===== config.mk =====
export PLATFORM = ihp-sg13g2
export DESIGN_NAME = gate_fold_packer
export DESIGN_NICKNAME = d
export VERILOG_FILES = /design/src/rtl/gate_link_pkg.sv /design/src/rtl/gate_payload_pack.sv /design/src/rtl/gate_fold_packer.sv
export SDC_FILE = /design/constraint.sdc
export NUM_CORES = 1
export LEC_CHECK = 0
export ABC_CLOCK_PERIOD_IN_PS = 1850
export BUFFER_PORTS_ARGS = -buffer_cell sg13g2_buf_1
export CORE_MARGIN = 20
export CORE_UTILIZATION = 48
export DETAILED_ROUTE_END_ITERATION = 10
export GPL_TIMING_DRIVEN = 0
export PLACE_DENSITY = 0.74
export SETUP_SLACK_MARGIN = 0.5
export SLEW_MARGIN = 40
export SYNTH_ARGS = -nofsm -noshare
export SYNTH_HDL_FRONTEND = slang
export SYNTH_SLANG_ARGS = --single-unit

===== constraint.sdc =====
create_clock -name i_clk -period 1.85 [get_ports i_clk]
set_input_delay 0.2775 -clock i_clk [delete_from_list [all_inputs] [get_ports i_clk]]
set_output_delay 0.2775 -clock i_clk [all_outputs]
set_load 0.02 [all_outputs]

===== src/rtl/gate_link_pkg.sv =====
// rtl/gate_link_pkg.sv - shared widths, FSM states and training word for the gate LVDS link
package gate_link_pkg;

  localparam int MAX_WORD_W = 256;

  typedef enum logic [1:0] {
    ST_IDLE,
    ST_SYNC,
    ST_SEND
  } link_state_e;

  function automatic int word_width(int channels, int serialization);
    return channels * serialization;
  endfunction

  function automatic int payload_width(int gate_width, int flit_width);
    return gate_width * (flit_width + 2);
  endfunction

  function automatic bit folds_fit(int folds, int word_w, int payload_w);
    return (folds * word_w) >= payload_w;
  endfunction

  // Per-channel training nibble repeated across every channel; caller truncates to its word width.
  function automatic logic [MAX_WORD_W-1:0] sync_word(int pattern, int serialization, int channels);
    logic [MAX_WORD_W-1:0] w;
    w = '0;
    for (int c = 0; c < channels; c++) begin
      w = (w << serialization) | MAX_WORD_W'(pattern & ((1 << serialization) - 1));
    end
    return w;
  endfunction

endpackage


===== src/rtl/gate_payload_pack.sv =====
// rtl/gate_payload_pack.sv - flattens gate flits, valids and credits into the zero-padded frame vector
module gate_payload_pack #(
  parameter int FLIT_WIDTH   = 8,
  parameter int GATE_WIDTH   = 8,
  parameter int PADDED_WIDTH = 84
) (
  input  logic [GATE_WIDTH-1:0][FLIT_WIDTH-1:0] i_dt,
  input  logic [GATE_WIDTH-1:0]                 i_vl,
  input  logic [GATE_WIDTH-1:0]                 i_cr,
  output logic [PADDED_WIDTH-1:0]               payload
);

  localparam int P = GATE_WIDTH * (FLIT_WIDTH + 2);

  // Packed flit array flattens with flit 0 in the lowest bits, valids and credits above it.
  always_comb begin
    payload        = '0;
    payload[P-1:0] = {i_cr, i_vl, i_dt};
  end

endmodule


===== src/rtl/gate_fold_packer.sv =====
// rtl/gate_fold_packer.sv - snapshots a gate and streams it as folded LVDS words, or emits training words
module gate_fold_packer
  import gate_link_pkg::*;
#(
  parameter int FLIT_WIDTH         = 8,
  parameter int GATE_WIDTH         = 8,
  parameter int GATE_FOLDS         = 3,
  parameter int LVDS_SERIALIZATION = 4,
  parameter int LVDS_CHANNELS      = 7,
  parameter int SYNC_PATTERN       = 1
) (
  input  logic                                  i_clk,
  input  logic                                  i_rst,
  input  logic                                  i_tx_start,
  output logic                                  o_tx_done,
  input  logic                                  i_sync_generate,
  input  logic [GATE_WIDTH-1:0][FLIT_WIDTH-1:0] i_dt,
  input  logic [GATE_WIDTH-1:0]                 i_vl,
  input  logic [GATE_WIDTH-1:0]                 i_cr,
  output logic [LVDS_CHANNELS*LVDS_SERIALIZATION-1:0] o_word,
  output logic                                  o_word_valid,
  output logic                                  o_word_first,
  input  logic                                  i_word_ready
);

  localparam int W  = word_width(LVDS_CHANNELS, LVDS_SERIALIZATION);
  localparam int P  = payload_width(GATE_WIDTH, FLIT_WIDTH);
  localparam int FW = (GATE_FOLDS > 1) ? $clog2(GATE_FOLDS) : 1;
  localparam logic [FW-1:0] LAST_FOLD = FW'(GATE_FOLDS - 1);
  localparam logic [W-1:0]  SYNC_WORD = W'(sync_word(SYNC_PATTERN, LVDS_SERIALIZATION, LVDS_CHANNELS));

  if (!folds_fit(GATE_FOLDS, W, P)) begin : g_fold_check
    $error("gate_fold_packer: GATE_FOLDS*W is smaller than the gate payload");
  end

  link_state_e                  state, state_next;
  logic [FW-1:0]                fold, fold_next;
  logic                         tx_done_next;
  logic                         capture;
  logic [GATE_FOLDS*W-1:0]      payload;
  logic [GATE_FOLDS-1:0][W-1:0] snap;

  gate_payload_pack #(
    .FLIT_WIDTH   (FLIT_WIDTH),
    .GATE_WIDTH   (GATE_WIDTH),
    .PADDED_WIDTH (GATE_FOLDS * W)
  ) u_pack (
    .i_dt    (i_dt),
    .i_vl    (i_vl),
    .i_cr    (i_cr),
    .payload (payload)
  );

  always_ff @(posedge i_clk or posedge i_rst) begin
    if (i_rst) begin
      state     <= ST_IDLE;
      fold      <= '0;
      o_tx_done <= 1'b1;
      snap      <= '0;
    end else begin
      state     <= state_next;
      fold      <= fold_next;
      o_tx_done <= tx_done_next;
      if (capture) begin
        snap <= payload;
      end
    end
  end

  always_comb begin
    state_next   = state;
    fold_next    = fold;
    tx_done_next = o_tx_done;
    capture      = 1'b0;
    o_word       = '0;
    o_word_valid = 1'b0;
    o_word_first = 1'b0;
    case (state)
      ST_IDLE: begin
        // Training takes precedence; a start arriving with it is deliberately lost.
        if (i_sync_generate) begin
          state_next = ST_SYNC;
        end else if (i_tx_start) begin
          capture      = 1'b1;
          fold_next    = '0;
          tx_done_next = 1'b0;
          state_next   = ST_SEND;
        end
      end
      ST_SYNC: begin
        o_word       = SYNC_WORD;
        o_word_valid = 1'b1;
        if (!i_sync_generate) begin
          state_next = ST_IDLE;
        end
      end
      ST_SEND: begin
        o_word       = snap[fold];
        o_word_valid = 1'b1;
        o_word_first = (fold == '0);
        if (i_word_ready) begin
          if (fold == LAST_FOLD) begin
            fold_next    = '0;
            tx_done_next = 1'b1;
            state_next   = ST_IDLE;
          end else begin
            fold_next = fold + FW'(1);
          end
        end
      end
      default: begin
        state_next = ST_IDLE;
      end
    endcase
  end

endmodule


==> reports/metrics.cfg, run 1 <==
[job]
drv_cap = 0

[synthesis]
synth_top_area_cell = dfrbpq_1
yosysWarnings = 1
syn_inst = 300
netlist_area_sq_um = 7479
seq_area_frac_synth_pct = 55.68
synth_most_common_cell = mux2_1
synthTopCellsByArea = dfrbpq_1 56%, mux2_1 25%, buf_16 5.5%
avgSynthCellArea_sq_um = 24.93
synth_ff_type = dfrbpq_1
synth.distinct_cells = 24
synth_top_cells_by_count = 102 x mux2_1, 85 x dfrbpq_1, 22 x nor2_1
synth_top_area_share_pct = 55.68
synth_fp_nets = 385
synth-seq-cells = 85

[worst_setup_path]
critPathBufInv = 5
r2r_start = state[1]
crit_path_end_kind = primary output
r2r_end = snap[30]
cp.required_ns = 1.57
slowest_delay_ns = 0.19
cp_top_family = buffers and inverters
startpoint = fold[0]
cp_slowest_cell = dfrbpq_1
worstPathMaxFanout = 8
worstPathCellList = buf_8, buf_16, nor2b_2, buf_8, buf_16, a22oi_1, nor2_1, buf_2
start_kind = flip-flop
r2r_slack_ns = 0.58
reg2reg_depth = 8
critPathKind = flip-flop to primary output
arrival_ns = 1.28

[placed_design]
place.gp.congestion = 0.5294
dp_hpwl_mm = 12.67
place_inst = 452
numPortBuffers = 115

[floorplan]
initial_utilization_pct = 49.73
rows = 32
die_h_um = 164.8
ioPinCount = 116
coreArea_sq_um = 15040
die_area_sq_um = 27170
die_w_um = 164.8
taps = 0

[drt]
routed_via_density = 5.984
vias = 2992
drtAntennaViolNets = 0
drt_pass1_iterations = 4
drc = 0
drt-total-wl_mm = 16.63
drtIter0Drc = 129
wl_per_cell_um = 33.27

[global_routing]
grt_pass1_wl_mm = 24.46
grt_max_degree = 17
grt_antenna_before_repair = 0
grt_usage_pct = 8.453
grt-ovfl-total = 0
grt_pass1_vias = 3268

[clock_tree]
h-tree-depth = 4
clkTransAtPathRegs_ns = 0.04
clk_latency_ns = 0.34
clockRootBuffer = buf_4
cts_tree = built
numCtsBuffers = 17
clockBufferDepth = 2
cts.sinks = 85

[hold_path]
hp-start = i_dt[15]
min_path_type = input pin to flip-flop
hold_depth = 2
min_to = snap[15]

[timing]
slew_headroom_pct = 90.26
hold_violations = 0
skew_ns = 0.004171
period_minus_slack_ns = 1.559
grt_setup_unrepaired = true
finalCritPeriodShare_pct = 84.27
setup_tns_ns = 0
setup_viol = 0
slew_viol_final = 0
fmax_ghz = 0.6414
tightest_slew_ns = 0.2442
drv_fanout = 1
timing.hold.ws_ns = 0.1216

[finish]
layout.nets = 576
drive_above_1_share_pct = 23.00
antenna_cells = 0
area_growth_pct = 31.34
layoutNonFillerInstCount = 500

[pwr]
p_leak_nw = 421.5
powerDensity_nw_per_um2 = 793.1
peakVddDrop_uv = 8673

[run_status]
run_status = finished, violations left
violations = fanout limit

-- worst max path at each step --
stage	endpoint	slack, ns	cells past startpoint
final	o_word[10]	0.29	8
after global routing	o_word[8]	0.21	8
after CTS	o_word[10]	0.27	8
after detailed placement	snap[30]	-0.14	8
after global placement	snap[0]	0.27	2
after floorplan	fold[0]	0.62	1
-- cells in the final DEF, fill, tap and decap left out, drive strengths merged --
cell	netlist	layout
and4	2	2
nand3	18	18
a22oi	19	19
nand2b	3	3
dfrbpq	85	85
mux2	104	104
nor2b	4	4
nand2	2	2
inv	4	15
nor2	23	23
o21ai	2	2
and2	5	5
a21oi	4	4
nand3b	1	1
a21o	3	3
buf	21	210
-- worst register-to-register path, delay by kind of cell (launching register included) --
kind,cells,stage delay [ns]
buffers and inverters,5,0.56
and+or+nand+nor,2,0.20
muxes,1,0.20
DFF,1,0.19
-- where the power goes --
group / switching [W] / internal [W]
Combinational: 0.000983 / 0.00164
Clock: 0.000491 / 0.000670
Sequential: 0.000305 / 0.00370
-- registers in the layout, summed over array words and instances (netlist names) --
| signal | cells |
|---|---|
| fold | 2 |
| snap | 80 |
| o_tx_done | 1 |
| state | 2 |
-- metal layers --
metal   track usage (%)  wire length [um]  up-vias
Metal1                -                 -     1549
Metal2            21.74              9318     1387
Metal3            12.90              6878       54
Metal4           0.2032               397        2
Metal5                0                37        -
-- final cells by class --
type / instances / area (sq um)
Timing Repair Buffer: 172 / 1782
Fill cell: 693 / 5215
Clock buffer: 17 / 391.9
Sequential cell: 85 / 4168
Inverter: 4 / 25.40
Buffer: 21 / 660.4
Clock inverter: 11 / 59.88
Multi-Input combinational cell: 190 / 2736
-- cell families (layout without fill, tap and decap cells) --
logic type / Yosys count / count (layout) / share of synthesized area, %
flip-flops: 85 / 85 / 55.68
AO/OA/AOI/OAI: 28 / 28 / 3.994
AND/OR/NAND/NOR: 58 / 58 / 6.842
multiplexers: 104 / 104 / 25.28
buffers and inverters: 25 / 225 / 8.201
-- repair_timing --
| action | CTS | global route |
|---|---|---|
| setup endpoints to repair | 110 | 94 |
| resized for setup | 104 | 5 |
| cloned | 0 | 0 |
| pin swaps | 23 | 7 |
| hold buffers | 0 | 0 |
| setup buffers | 16 | 4 |
-- stage by stage --
step / instance area [sq um] / util [%] / setup WS, ns / total power [W]
floorplan: 7481 / - / 0.6238 / 0.005473
global placement: 8315 / 55.30 / 0.2729 / 0.005933
detailed placement: 8584 / 57.08 / -0.1399 / 0.006077
CTS: 9761 / 64.91 / 0.2707 / 0.007775
global route: 9823 / 65.32 / 0.2102 / 0.008111
finish: 9823 / 65.32 / 0.2909 / 0.007791
No activity file was read; power rests on OpenSTA's default activity.
==> run 2, diff against run 1 <==
--- a/config.mk
+++ b/config.mk
@@ -5,13 +5,14 @@
 export SDC_FILE = /design/constraint.sdc
 export NUM_CORES = 1
 export LEC_CHECK = 0
-export ABC_CLOCK_PERIOD_IN_PS = 1850
+export ABC_AREA = 1
+export ABC_CLOCK_PERIOD_IN_PS = 1400
 export BUFFER_PORTS_ARGS = -buffer_cell sg13g2_buf_1
 export CORE_MARGIN = 20
 export CORE_UTILIZATION = 48
 export DETAILED_ROUTE_END_ITERATION = 10
 export GPL_TIMING_DRIVEN = 0
-export PLACE_DENSITY = 0.74
+export PLACE_DENSITY = 0.75
 export SETUP_SLACK_MARGIN = 0.5
 export SLEW_MARGIN = 40
 export SYNTH_ARGS = -nofsm -noshare
==> constraint.sdc (replaced) <==
create_clock -name i_clk -period 1.4 [get_ports i_clk]
set_input_delay 0.21 -clock i_clk [delete_from_list [all_inputs] [get_ports i_clk]]
set_output_delay 0.21 -clock i_clk [all_outputs]
set_load 0.02 [all_outputs]
==> run 2 against run 1 <==
The flow finishes with violations (fanout limit, setup timing). First-iteration DRC count rose by 60%. Hold slack got worse by 0.072 ns. Sequential share of layout area fell by 2.7 points. Power rose by 21%. Die area fell by 5.0%. Area after synthesis fell by 6.6%. Via count rose by 6.9%. Clock power rose by 33%. Clock skew barely moved. Routed wire length rose by 6.8%. Core utilization rose by 9.3 points. Largest cell class unchanged. Largest power group unchanged.
==> reports/metrics.cfg, run 2 <==
[finish]
top_register = snap
largest_reg_flops = 80  ; unchanged
drive_above_1_share_pct = 31.79  ; +8.8 points
layout_common_cells = 108 x buf_1, 83 x dfrbpq_1, 77 x mux2_1
antenna_cells = 0  ; unchanged
layout.nets = 617  ; +7.1%
reg_top3 = snap: 80 flops, fold: 2 flops, state: 2 flops
area_growth_pct = 50.25
final_util_pct = 74.62  ; +9.3 points
layout_commonest_cell = buf_1

[floorplan]
initial_utilization_pct = 49.66  ; -0.070 points
rows = 31  ; -3.1%
coreArea_sq_um = 14060  ; -6.5%
die_w_um = 160.6  ; -2.6%
ioPinCount = 116  ; unchanged
die_h_um = 160.6  ; -2.6%
taps = 0  ; unchanged
die_area_sq_um = 25800  ; -5.0%

[timing]
tightest_slew_ns = 0.2775  ; +0.03326 ns
period_minus_slack_ns = 1.563
setup_viol = 28  ; +28
fmax_ghz = 0.6399
skew_ns = 0.004223  ; +0.00005237 ns
fin_ws_ns = -0.1626  ; -0.4536 ns
hold_violations = 0  ; unchanged
slew_viol_final = 0  ; unchanged
slew_headroom_pct = 88.93  ; -1.3 points
grt_setup_unrepaired = true
timing.hold.ws_ns = 0.04995  ; -0.07165 ns
finalCritPeriodShare_pct = 111.6
drv_fanout = 1  ; unchanged

[synthesis]
syn_inst = 328  ; +9.3%
synth_compound_area_share_pct = 1.949  ; -2.0 points
synth_top_cells_by_count = 85 x dfrbpq_1, 81 x nand2_1, 77 x mux2_1
synth_comb_area_leader = multiplexers
synth_fp_nets = 413  ; +7.3%
synth_xor_area_share_pct = 0  ; unchanged
seq_area_frac_synth_pct = 59.63  ; +3.9 points
netlist_area_sq_um = 6984  ; -6.6%
yosysWarnings = 1  ; unchanged
synth_ff_type = dfrbpq_1
synth_top_area_share_pct = 59.63  ; +3.9 points
synth.distinct_cells = 16  ; -33%
post_synth_and_or_nand_nor_area_fraction_pct = 13.74  ; +6.9 points
synth-seq-cells = 85  ; unchanged
synthTopCellsByArea = dfrbpq_1 60%, mux2_1 20%, nand2_1 8.4%
synth_mux_area_share_pct = 20.01  ; -5.3 points
synth_most_common_cell = dfrbpq_1
synth_top_area_cell = dfrbpq_1
avgSynthCellArea_sq_um = 21.29  ; -15%

[worst_setup_path]
critPathBufInv = 6  ; +1
crit_path_end_kind = primary output
cp.required_ns = 1.19  ; -0.38 ns
critPathKind = flip-flop to primary output
worstPathCellList = inv_4, nand2_2, buf_1, buf_4, nor2_2, buf_2, buf_8, nand2_1, nand3_1, buf_2
crit_top_cell = buf_2
worstPathMaxFanout = 8  ; unchanged
start_kind = flip-flop
cp_slowest_cell = dfrbpq_2
arrival_ns = 1.35  ; +0.07 ns
slowest_delay_ns = 0.19  ; about the same
cp_top_family = buffers and inverters

[drt]
drc = 0  ; unchanged
drt-total-wl_mm = 17.77  ; +6.8%
drtIter0Drc = 206  ; +60%
routed_via_density = 5.911  ; -1.2%
drtAntennaViolNets = 0  ; unchanged
wl_per_cell_um = 32.84  ; -1.3%
drt_pass1_iterations = 4  ; unchanged
vias = 3198  ; +6.9%

[pwr]
seqPwrFrac_pct = 56.3  ; +4.8 points
powerDensity_nw_per_um2 = 902.1  ; +14%
switchingPower_w = 0.002164  ; +22%
swShare_pct = 22.86  ; +0.035 points
power_frac_clock_pct = 16.3  ; +1.4 points
p_leak_nw = 340.6  ; -19%
peakVddDrop_uv = 8669  ; about the same
p_int_w = 0.007301  ; +21%
p_comb_share_pct = 27.4  ; -6.2 points

[clock_tree]
cts.sinks = 85  ; unchanged
cts_tree = built
clockBufferDepth = 2  ; unchanged
clk_latency_ns = 0.34  ; about the same
numCtsBuffers = 17  ; unchanged
clkTransAtPathRegs_ns = 0.04  ; about the same
clockRootBuffer = buf_4
h-tree-depth = 4  ; unchanged

[run_status]
run_status = finished, violations left
violations = fanout limit, setup timing

[job]
drv_cap = 0  ; unchanged

[placed_design]
place.gp.congestion = 0.5302  ; +0.15%
numPortBuffers = 115  ; unchanged
dp_hpwl_mm = 12.17  ; -3.9%

[global_routing]
grt_usage_pct = 8.577  ; +0.12 points
grt_antenna_before_repair = 0  ; unchanged
grt_pass1_vias = 3311  ; +1.3%
grt-ovfl-total = 0  ; unchanged
grt_pass1_wl_mm = 24.05  ; -1.7%
grt_max_degree = 17  ; unchanged

[hold_path]
min_path_type = input pin to flip-flop

[run 2: cell count changes after synthesis, moves of 5 or more]
cell	before	now
a21oi_1	4	10
a22oi_1	19	0
buf_16	9	0
inv_1	4	9
mux2_1	102	77
nand2_1	2	81
nand3_1	18	28
nor2_1	22	6
[run 2: final timing paths]
path / depth (start not counted) / endpoint / slack, ns / startpoint
hold reg to reg: 2 / snap[53] / 0.30 / snap[53]
setup / recovery: 10 / o_word[2] / -0.16 / state[0]
setup reg to reg: 11 / snap[33] / 0.13 / state[0]
min in group asynchronous: 4 / snap[51] / 0.40 / i_rst
hold / removal: 3 / snap[53] / 0.05 / i_dt[53]
max in group asynchronous: 5 / snap[10] / 0.63 / i_rst
[run 2: tightest hold or removal path, delay by kind of cell]
kind                   cells  cell delay (ns)
buffers and inverters      1             0.06
and+or+nand+nor            1             0.05
AOI/OAI and AO/OA          1             0.03
[run 2: cells by family (layout without fill, tap and decap cells)]
logic type	after synthesis	in the layout
buffers and inverters	29	242
AOI/OAI and AO/OA	15	15
and+or+nand+nor	122	122
muxes	77	77
DFF	85	85
[run 2: power by group through the flow]
stage,Clock [W],Combinational [W],Sequential (W)
finish,0.00154,0.00259,0.00533
global route,0.00165,0.00276,0.00541
CTS,0.00154,0.00222,0.00530
detailed placement,0,0.00177,0.00531
global placement,0,0.00167,0.00528
floorplan,0,0.00128,0.00518
[run 2: cell type report]
cell class	count	area, sq um
plain buffers	17	538.9
repair buffers	185	2569
fillers	539	3569
flip-flops and latches	85	4168
inverters	12	90.72
clock buffers	17	391.9
multi-input cells	214	2674
clock inverters	11	59.88
[run 2: repair_timing]
item                       CTS  global route
setup endpoints to repair  106           115
hold buffers                 0             0
pin swaps                   15            10
hold endpoints to repair     0             0
gates resized for setup    118            72
setup buffers               25            14
[run 2: per-stage QoR]
stage | TNS, ns | instances | power [W] | cell area, sq um | worst slack, ns
finish | -3.137 | 541 | 0.009465 | 10490 | -0.1626
global route | -6.351 | 541 | 0.009831 | 10490 | -0.2645
CTS | -2.439 | 527 | 0.009057 | 9469 | -0.1200
detailed placement | -11.28 | 474 | 0.007082 | 8161 | -0.2721
global placement | 0 | 443 | 0.006949 | 7936 | 0.1244
floorplan | 0 | 328 | 0.006462 | 7102 | 0.3616
[run 2: routing by layer]
layer	GRT usage [%]	routed length, um	vias to the layer above	share of wire, %
Metal4	0.1231	777	2	4.4
Metal5	0	12	-	0.068
Metal1	-	-	1592	-
Metal3	12.97	7139	100	40
Metal2	22.36	9835	1504	55
==> run 3, diff against run 2 <==
--- a/config.mk
+++ b/config.mk
@@ -8,12 +8,14 @@
 export ABC_AREA = 1
 export ABC_CLOCK_PERIOD_IN_PS = 1400
 export BUFFER_PORTS_ARGS = -buffer_cell sg13g2_buf_1
+export CAP_MARGIN = 20
 export CORE_MARGIN = 20
 export CORE_UTILIZATION = 48
 export DETAILED_ROUTE_END_ITERATION = 10
 export GPL_TIMING_DRIVEN = 0
 export PLACE_DENSITY = 0.75
 export SETUP_SLACK_MARGIN = 0.5
+export SKIP_LAST_GASP = 1
 export SLEW_MARGIN = 40
 export SYNTH_ARGS = -nofsm -noshare
 export SYNTH_HDL_FRONTEND = slang
==> run 3 against run 2 <==
The run still ends with fanout limit, setup timing unresolved. Power decreased by 0.62%. Fmax increased by 0.59%. Combinational power decreased by 2%. Global-route usage about the same. Clock-buffer cell count unchanged. Final cell count increased by 0.18%. Routed wire length decreased by 0.60%. Largest power group unchanged. Clock skew decreased by 0.0015 ns. First-iteration DRC count decreased by 12%. Die area unchanged. Via count decreased by 0.78%. Sequential power about the same.
==> reports/metrics.cfg, run 3 (synthesis gave the netlist of run 2 again) <==
[hold_path]
hp-start = i_dt[53]
min_path_type = input pin to flip-flop
min_to = snap[53]
hold_depth = 3  ; unchanged

[worst_setup_path]
start_kind = flip-flop
crit_path_end_kind = primary output
critPathKind = flip-flop to primary output
r2r_start = state[0]
slowest_delay_ns = 0.19  ; about the same
critPathBufInv = 5  ; -1
r2r_slack_ns = 0.12  ; about the same
reg2reg_depth = 11  ; unchanged
cp.required_ns = 1.19  ; about the same
arrival_ns = 1.34  ; about the same
cp_top_family = simple AND/OR/NAND/NOR gates
r2r_end = snap[50]
worstPathMaxFanout = 8  ; unchanged
cp_slowest_cell = dfrbpq_2
worstPathCellList = inv_4, nand2_2, nor2_2, inv_2, nor2_2, buf_8, buf_16, nand2_2, nand3_1, buf_2
crit_cells = 10  ; unchanged

[finish]
layout.nets = 618  ; +0.16%
layout_commonest_cell = buf_1
top_register = snap
layoutNonFillerInstCount = 542  ; +0.18%
antenna_cells = 0  ; unchanged
largest_reg_flops = 80  ; unchanged
drive_above_1_share_pct = 29.70  ; -2.1 points
reg_top3 = snap: 80 flops, fold: 2 flops, state: 2 flops
layout_common_cells = 111 x buf_1, 83 x dfrbpq_1, 77 x mux2_1
final_util_pct = 73.66  ; -0.95 points
area_growth_pct = 48.32

[timing]
period_minus_slack_ns = 1.553  ; -0.009195 ns
hold_violations = 0  ; unchanged
finalCritPeriodShare_pct = 111.0  ; -0.66 points
drv_fanout = 1  ; unchanged
slew_viol_final = 0  ; unchanged
setup_tns_ns = -3.224  ; -0.08685 ns
grt_setup_unrepaired = true
tightest_slew_ns = 0.2799  ; +0.002457 ns
fmax_ghz = 0.6437  ; +0.59%
setup_viol = 28  ; unchanged
fin_ws_ns = -0.1534  ; +0.009195 ns
skew_ns = 0.002732  ; -0.001492 ns
slew_headroom_pct = 88.84  ; -0.098 points

[global_routing]
grt_usage_pct = 8.554  ; -0.023 points
grt-ovfl-total = 0  ; unchanged
grt_antenna_before_repair = 0  ; unchanged
grt_max_degree = 17  ; unchanged
grt_pass1_vias = 3291  ; -0.60%
grt_pass1_wl_mm = 23.99  ; -0.24%

[floorplan]
rows = 31  ; unchanged
initial_utilization_pct = 49.66  ; unchanged
die_w_um = 160.6  ; unchanged
die_area_sq_um = 25800  ; unchanged
taps = 0  ; unchanged
die_h_um = 160.6  ; unchanged
coreArea_sq_um = 14060  ; unchanged
ioPinCount = 116  ; unchanged

[clock_tree]
clockRootBuffer = buf_4
h-tree-depth = 4  ; unchanged
clkTransAtPathRegs_ns = 0.04  ; about the same
cts.sinks = 85  ; unchanged
postCtsHoldBufs = 0  ; unchanged
cts_tree = built
numCtsBuffers = 17  ; unchanged
clk_latency_ns = 0.33  ; about the same
clockBufferDepth = 2  ; unchanged

[pwr]
peakVddDrop_uv = 8804  ; +1.5%
p_comb_share_pct = 27.1  ; -0.3 points
seqPwrFrac_pct = 56.6  ; +0.3 points
swShare_pct = 22.68  ; -0.18 points
power_frac_clock_pct = 16.3  ; about the same
p_leak_nw = 345.7  ; +1.5%
powerDensity_nw_per_um2 = 908.1  ; +0.67%
p_int_w = 0.007273  ; -0.38%
switchingPower_w = 0.002133  ; -1.4%

[drt]
drtAntennaViolNets = 0  ; unchanged
vias = 3173  ; -0.78%
wl_per_cell_um = 32.58  ; -0.78%
drtIter0Drc = 182  ; -12%
wl_metal2_mm = 9.930  ; +0.97%
drc = 0  ; unchanged
drt-total-wl_mm = 17.66  ; -0.60%
wl_metal4_um = 743  ; -4.4%
drt_pass1_iterations = 4  ; unchanged
routed_via_density = 5.854  ; -0.96%
wl_metal3_mm = 6.985  ; -2.2%

[placed_design]
numPortBuffers = 115  ; unchanged
dp_hpwl_mm = 12.17  ; unchanged
place_inst = 474  ; unchanged
place.gp.congestion = 0.5302  ; unchanged

[run_status]
violations = fanout limit, setup timing
run_status = finished, violations left

[job]
drv_cap = 0  ; unchanged

run 3: power groups by stage:
stage / sequential (W) / combinational (W) / clock [W]
finish: 0.00532 / 0.00255 / 0.00153
global route: 0.00540 / 0.00272 / 0.00165
CTS: 0.00529 / 0.00221 / 0.00154
detailed placement: 0.00531 / 0.00177 / 0
global placement: 0.00528 / 0.00167 / 0
floorplan: 0.00518 / 0.00128 / 0
run 3: layer usage:
metal	track usage, %	share of wire (%)
Metal5	0	0
Metal4	0.07032	4.2
Metal3	12.98	40
Metal2	22.29	56
run 3: metrics by stage:
stage          hold WS, ns  power, W  setup slack [ns]  cell area [sq um]
3_3_place_gp        0.2686  0.006949            0.1244               7936
6_report           0.05906  0.009407           -0.1534              10360
5_1_grt            0.02482  0.009766           -0.2530              10360
2_1_floorplan       0.2649  0.006462            0.3616               7102
3_5_place_dp        0.2793  0.007082           -0.2721               8161
4_1_cts            0.04025  0.009048           -0.1200               9449
run 3: how the worst max path moves through the flow:
| stage | slack [ns] | from | to |
|---|---|---|---|
| after global placement | 0.12 | state[0] | o_word[8] |
| after global routing | -0.25 | state[0] | o_word[8] |
| final | -0.15 | state[0] | o_word[8] |
| after detailed placement | -0.27 | i_sync_generate | snap[64] |
| after floorplan | 0.36 | state[0] | o_word[25] |
| after CTS | -0.12 | state[0] | o_word[8] |
run 3: cell type report:
class | instances | area, sq um
Clock buffer | 17 | 391.9
Sequential cell | 85 | 4168
Fill cell | 546 | 3703
Buffer | 17 | 538.9
Inverter | 12 | 90.72
Multi-Input combinational cell | 214 | 2640
Timing Repair Buffer | 186 | 2469
Clock inverter | 11 | 59.88
run 3: worst register-to-register path: cells and delay by family, from the launching register on:
| family | cells | stage delay [ns] |
|---|---|---|
| buffers and inverters | 8 | 0.67 |
| DFF | 1 | 0.19 |
| muxes | 1 | 0.15 |
| and+or+nand+nor | 2 | 0.16 |
run 3: what timing repair did:
action,in CTS,in global routing
setup buffers,25,15
pin swaps,15,8
setup endpoints to repair,106,115
resized for setup,114,61
